==> config.mk <==
export PLATFORM = ihp-sg13g2
export DESIGN_NAME = mini_fir_core
export DESIGN_NICKNAME = d
export VERILOG_FILES = /design/src/rtl/mini_fir_core.sv
export SDC_FILE = /design/constraint.sdc
export NUM_CORES = 2
export LEC_CHECK = 0
export ABC_CLOCK_PERIOD_IN_PS = 5200
export CORE_ASPECT_RATIO = 1.25
export CORE_MARGIN = 20
export CORE_UTILIZATION = 60
export DETAILED_ROUTE_END_ITERATION = 8
export DONT_BUFFER_PORTS = 1
export GPL_TIMING_DRIVEN = 0
export PLACE_DENSITY = 0.76
export SYNTH_ARGS = -nofsm -noshare
export SYNTH_HDL_FRONTEND = slang
export SYNTH_SLANG_ARGS = --single-unit
==> constraint.sdc <==
create_clock -name clk -period 5.2 [get_ports clk]
set_input_delay 1.3 -clock clk [delete_from_list [all_inputs] [get_ports clk]]
set_output_delay 1.3 -clock clk [all_outputs]
set_load 0.05 [all_outputs]
==> src/rtl/mini_fir_core.sv <==
// 7-tap streaming direct-form FIR with an 8-bit signed datapath.
// Three pipeline stages: delay line, registered products, then sum/shift/saturate.
module mini_fir_core #(
  parameter int DATA_W = 8,
  parameter int COEF_W = 8,
  parameter int STAGES = 3
) (
  input  logic              clk,
  input  logic              rst_n,
  input  logic [7:0]        i_fir_ctrl,
  input  logic [COEF_W-1:0] i_coeff_00,
  input  logic [COEF_W-1:0] i_coeff_01,
  input  logic [COEF_W-1:0] i_coeff_02,
  input  logic [COEF_W-1:0] i_coeff_03,
  input  logic [COEF_W-1:0] i_coeff_04,
  input  logic [COEF_W-1:0] i_coeff_05,
  input  logic [COEF_W-1:0] i_coeff_06,
  input  logic              i_valid,
  input  logic [DATA_W-1:0] i_data,
  output logic              o_valid,
  output logic [DATA_W-1:0] o_data,
  output logic              o_sat
);

  localparam int TAPS   = 7;
  localparam int PROD_W = DATA_W + COEF_W;
  // Three guard bits are enough for seven full-scale products.
  localparam int SUM_W  = PROD_W + 3;
  localparam logic signed [SUM_W-1:0] SAT_MAX = SUM_W'(2**(DATA_W-1) - 1);
  localparam logic signed [SUM_W-1:0] SAT_MIN = SUM_W'(-(2**(DATA_W-1)));

  logic                     enable;
  logic                     clear;
  logic [2:0]               shift_p2;
  logic                     unused_ctrl;
  logic                     accept;
  logic signed [COEF_W-1:0] coef [TAPS];

  logic signed [DATA_W-1:0] taps_p0 [TAPS];
  logic                     vld_p0;
  logic signed [PROD_W-1:0] prod_p1 [TAPS];
  logic                     vld_p1;
  logic signed [SUM_W-1:0]  sum_p1;
  logic signed [SUM_W-1:0]  shifted_p1;
  logic [DATA_W:0]          sat_res_p1;

  function automatic logic [DATA_W:0] saturate(input logic signed [SUM_W-1:0] v);
    if (v > SAT_MAX)
      return {1'b1, SAT_MAX[DATA_W-1:0]};
    else if (v < SAT_MIN)
      return {1'b1, SAT_MIN[DATA_W-1:0]};
    else
      return {1'b0, v[DATA_W-1:0]};
  endfunction

  assign enable      = i_fir_ctrl[0];
  assign clear       = i_fir_ctrl[1];
  assign shift_p2    = i_fir_ctrl[4:2];
  assign unused_ctrl = ^i_fir_ctrl[7:5];
  assign accept      = i_valid & enable & ~clear;

  assign coef[0] = i_coeff_00;
  assign coef[1] = i_coeff_01;
  assign coef[2] = i_coeff_02;
  assign coef[3] = i_coeff_03;
  assign coef[4] = i_coeff_04;
  assign coef[5] = i_coeff_05;
  assign coef[6] = i_coeff_06;

  // Stage 0: delay line; clear wins over a simultaneous sample
  always_ff @(posedge clk or negedge rst_n) begin
    if (!rst_n) begin
      vld_p0 <= 1'b0;
      for (int k = 0; k < TAPS; k++) taps_p0[k] <= '0;
    end else begin
      vld_p0 <= accept;
      if (clear) begin
        for (int k = 0; k < TAPS; k++) taps_p0[k] <= '0;
      end else if (accept) begin
        taps_p0[0] <= i_data;
        for (int k = 1; k < TAPS; k++) taps_p0[k] <= taps_p0[k-1];
      end
    end
  end

  // Stage 1: registered products against the coefficients present now
  always_ff @(posedge clk or negedge rst_n) begin
    if (!rst_n) begin
      vld_p1 <= 1'b0;
      for (int k = 0; k < TAPS; k++) prod_p1[k] <= '0;
    end else begin
      vld_p1 <= vld_p0;
      if (vld_p0) begin
        for (int k = 0; k < TAPS; k++)
          prod_p1[k] <= PROD_W'(taps_p0[k]) * PROD_W'(coef[k]);
      end
    end
  end

  always_comb begin
    sum_p1 = '0;
    for (int k = 0; k < TAPS; k++) sum_p1 = sum_p1 + SUM_W'(prod_p1[k]);
    shifted_p1 = sum_p1 >>> shift_p2;
    sat_res_p1 = saturate(shifted_p1);
  end

  // Stage 2: output register, holds its value between valid outputs
  always_ff @(posedge clk or negedge rst_n) begin
    if (!rst_n) begin
      o_valid <= 1'b0;
      o_data  <= '0;
      o_sat   <= 1'b0;
    end else begin
      o_valid <= vld_p1;
      if (vld_p1) begin
        o_sat  <= sat_res_p1[DATA_W];
        o_data <= sat_res_p1[DATA_W-1:0];
      end
    end
  end

endmodule

# Word-level counts from Yosys, hierarchy flattened
# Index checks and enable logic that the tools add are counted.
dict set report op_classes {
  n_shift 1
  n_mux 4
  n_addsub 6
  bitwise_logic 3
  order_cmp 2
  mul 7
  reduce_logical 1
}
# op count
set ops {}
lappend ops {{8-bit by 8-bit multiplier with 16-bit output} 7}
lappend ops {{56-bit 2-to-1 mux} 2}
lappend ops {{19-bit by 16-bit adder with 19-bit output} 3}
lappend ops {{18-bit by 16-bit adder with 19-bit output} 1}
lappend ops {{19-bit by 8-bit > comparator with 1-bit output (second input constant)} 1}
lappend ops {{19-bit by 8-bit less-than comparator with 1-bit output (second input constant)} 1}
lappend ops {{19-bit by 3-bit >>> shifter with 19-bit output} 1}
lappend ops {{17-bit by 16-bit adder with 18-bit output} 1}
lappend ops {{9-bit 2-to-1 mux} 2}
lappend ops {{16-bit by 16-bit adder with 17-bit output} 1}
lappend ops {{1-bit bitwise AND} 2}
lappend ops {{2-bit nonzero test} 1}
lappend ops {{1-bit inverter} 1}
dict set report word_totals {
  output_inout_bits 10
  register_bits 180
  in_bits 75
}

# Depth between registers and ports, before layout
dict set report logic_depth {
  ltp_word 10
  ltp_mapped 31
}

# Worst setup path before layout
# No wires, ideal clock.
dict set report synth_timing {
  path_kind {input -> register}
  start {input port i_coeff_05[3]}
  end {register prod_p1[30] in the netlist's numbering}
  stages 22
  setup_slack_ps 1157
  t_arrival_ps 3921
  n_path_buf 2
  cell_sequence {buf_1 > buf_1 > a22oi_1 > o21ai_1 > xnor2_1 > xnor2_1 > xor2_1 > xnor2_1 > xor2_1 > xnor2_1 > a21oi_1 > nor3_1 > o21ai_1 > a21oi_1 > o21ai_1 > nand3_1 > a21oi_1 > a21oi_1 > o21ai_1 > a21oi_1 > xor2_1 > mux2_1}
}
dict set report synth_between {
  elab_chain_cells 1
}
# element line_no
set synth_rtl {}
lappend synth_rtl {{start, declared} 16} ;# input logic [COEF_W-1:0] i_coeff_05,
lappend synth_rtl {{8-bit by 8-bit multiplier with 16-bit output} 95} ;# prod_p1[k] <= PROD_W'(taps_p0[k]) * PROD_W'(coef[k]);
lappend synth_rtl {{end signal, assigned by index} 95}
lappend synth_rtl {{end, declared} 41} ;# logic signed [PROD_W-1:0] prod_p1 [TAPS];
# No other way between the ends.
# A chain may end at the register's enable or synchronous reset.

# Final worst setup path
dict set report layout_timing {
  start {input port i_coeff_05[0]}
  end {register prod_p1[31] in the netlist's numbering}
}
# Same word-level chain as after synthesis.

==> results.txt <==
- Before CTS, the worst setup slack after placement is 236 ps.
- The worst pin sits at a relative slew slack of 79.9%.
- Largest buffer count on any clock path: 3
- The synthesized netlist devotes 21.7% of its cell area to compound gates.
- The pre-antenna-repair detailed-routing pass consisted of 5 iterations.
* Number of port buffers: 0
- Tap cells: 0
* Area of the die: 0.127 mm²
- Counting instances, the worst hold path has a depth of 0.
- Routed Antenna Nets: 0
* Path type of the worst setup path: in -> reg
- In the routed design, unresolved DRC markers number 0.
* Routed length on Metal3: 53,300 µm
- Antenna fix cells: 0
- Count of H-tree levels built during CTS: 5
- From synthesis to final layout, the design area changed by 6.73%.
- For this run, the number of Yosys warnings is 1.
- Global placer's final weighted congestion: 0.488
- Share of synthesized area occupied by flip-flops and latches: 14.8%
* Number of maximum-capacitance violations: 0
* Synthesis-stage register bit count: 180
- STA puts the critical path data required time at 5370 ps.
- Number of antenna violations at the first check in global routing: 0
- Detail Placement HPWL: 112,000 µm
- CTS tree: done
* Pin count of the biggest net entering global routing: 181
- Gates resized during post-CTS repair numbered 0.
- In this run the worst hold path is classified as reg -> reg.
* CTS Hold Buffers Added: 0
* Per-instance average area after synthesis: 11.2 µm²
- Leakage Power: 2430 nW
* Wire length of the first global-routing pass: 214,000 µm
- Net total in the final layout: 5,708
- Number of hold violations in the final report: 0
- For this run the aggregate overflow at the end of global routing stands at 0.
- In this run the clock root is driven by a buf_16.
* Routed wirelength normalized by instance count: 24.3 µm
- Global routing consumed, over all layers together, 13.9% of the routing resources.
- The die is 393 µm tall.
- Kind of launch point of the worst setup path: primary input
- Of the total synthesized cell area, the portion taken by XOR and XNOR cells is 23.2%.
* Unrepaired setup endpoints after global routing: no
- Total placed cells including tap cells: 5,582
- Along the worst path, the maximum fanout reaches 8.
- Routed Metal4 length: 13,700 µm
- Max-fanout violation count: 1
- Power consumption: 0.0128 W
* WP data arrival: 4840 ps
- In this run, CTS created clock tree buffers numbering 49.
- Post-Synthesis Net Count: 5,418
* Die width: 322 µm
* Measured slew at the worst slew-check pin: 504 ps
- Maximum clock frequency: 214 MHz
- Simple-Gate Fraction of Synth Area: 27.5%
* Largest family of logic cells by synthesized area: simple AND/OR/NAND/NOR gates
- Count of boundary I/O pins: 85
- Aggregate negative setup slack: 0 ps
- The checks that failed: fanout limit.
- Post-synthesis cell type with the largest combined area: xnor2_1
- Final count of pins violating max slew: 0
- Core area: 0.0980 mm²
- After clock tree synthesis, the clock-pin slew on the worst setup and hold paths is 20 ps.
- Result of the run: finished, violations left
- Final worst path period need: 4670 ps
* Mapped cell area: 0.0598 mm²
* Metal2 wire length: 70,100 µm
- Yosys attributes the largest share of cell area to xnor2_1, dfrbpq_1, nand2_1.
* Cell count after synthesis: 5,343
- Share of the core filled with cells: 65.1%
* Vias per Instance: 6.44
- After layout, the worst path uses 89.7% of the clock period.
* Endpoint class of the critical path: flop
* Via total after detailed routing: 36,300
- Effective utilization at floorplan: 61.0%
- Share of post-route cells with drive strength above 1: 3.01%
- Library cells used by synthesis: 44
- Among all cell types in the netlist, the one instantiated most often is nand2_1.
* Number of filler instances in the final layout: 5,498
- In this run, the number of DRC markers left after iteration 0 of detailed routing was 2,795.
- Number of cell instances on the worst register-to-register path: 29
- The clock arrives with 7.41 ps of skew.
- Excluding fillers, the count of instances in the completed layout stands at 5,643.
- Multiplexer cells account for 2.32% of the synthesized area.
- Post-detailed-routing wire length: 137,000 µm
- Insertion delay of the later-clocked pin in the worst-skew pair: 300 ps
- After synthesis, the largest area contributor takes up 18.0% of total cell area.
* Post-CTS repair timing setup buffer count: 0
- In this run the core area contains 92 standard-cell rows.
* Top cell types by occurrence after synthesis: nand2_1, xnor2_1, o21ai_1, buf_1, nor2_1
* Cell Pwr Density: 200 mW/mm²
- Among all flip-flop cells after synthesis, the most frequent one is dfrbpq_1.
* Setup violation total in the final timing report: 0
- Max IR drop VDD: 0.0180 V
* Number of global-route vias before repair: 32,800
- Clock tree sinks: 180
- Post-route worst setup slack: 533 ps
## per-layer routing
layer / global-route usage, % / part of all wire [%] / vias up
Metal1: - / - / 18200
Metal2: 37.1 / 51 / 16300
Metal3: 19.3 / 39 / 1761
Metal4: 1.15 / 10 / 22
Metal5: 0 / 0.085 / -
## worst max-delay path: stages
cell,delay (ps)
buf_1,110
buf_2,120
buf_1,170
nand2_1,180
nand2_1,90
a22oi_1,90
o21ai_1,70
xor2_1,180
xnor2_1,170
xnor2_1,200
nand3_1,110
buf_1,120
a21oi_1,170
nor3_1,110
o21ai_1,180
a21oi_1,160
o21ai_1,190
nand3_1,120
a21oi_1,210
a21oi_1,150
o21ai_1,120
a21oi_1,120
o21ai_1,300
o21ai_1,100
## cells in the final DEF (no fill, tap or decap), types with 88 or more instances in the layout
master      n
a21o_1     97
buf_1     743
a21oi_1   375
nor3_1     88
nor2_1    426
o21ai_1   579
nand3_1    98
xnor2_1   740
or2_1      88
a22oi_1   181
nand2b_1  149
xor2_1    215
nand2_1   777
and2_1    144
inv_1     239
dfrbpq_1  180
## state kept, by name, indices dropped and copies added, names as in the netlist
name and flops:
o_data 8, o_sat 1, o_valid 1, prod_p1 112, taps_p0 56, vld_p0 1
vld_p1 1
## through the flow
step | hold slack [ps] | cell area (µm²)
after floorplan | 191 | 59800
after detailed placement | 215 | 61500
after global placement | 212 | 59800
after global routing | 227 | 63800
final | 221 | 63800
after CTS | 221 | 63800
## power by group
group / switching [W] / total, W / internal [W]
Clock: 0.000590 / 0.00196 / 0.00137
Sequential: 0.0000833 / 0.00217 / 0.00209
Combinational: 0.00481 / 0.00863 / 0.00382
Total: 0.00549 / 0.0128 / 0.00728
## final cells by class
cell class | instances | area, µm² | area share [%]
Multi-Input combinational cell | 4338 | 44600 | 70.0
Clock buffer | 49 | 2220 | 3.48
Sequential cell | 180 | 8820 | 13.8
Inverter | 233 | 1290 | 2.02
Timing Repair Buffer | 239 | 1730 | 2.72
Clock inverter | 12 | 65.3 | 0.102
Buffer | 592 | 5020 | 7.87
## cell families after synthesis
kind of cell | Yosys count
compound gates | 1308
xor+xnor | 955
buf+inv | 825
flops | 180
mux | 75
simple gates | 2000
## worst paths after layout
path                               start          end  slack, ps
max in group asynchronous          rst_n  prod_p1[15]       3680
max                        i_coeff_05[0]  prod_p1[31]        530
min                               vld_p1      o_valid        220
max reg2reg                  prod_p1[65]    o_data[4]       1000
min in group asynchronous          rst_n    o_data[7]       1150
min reg2reg                       vld_p1      o_valid        220
(Power assumes the default switching activity.)
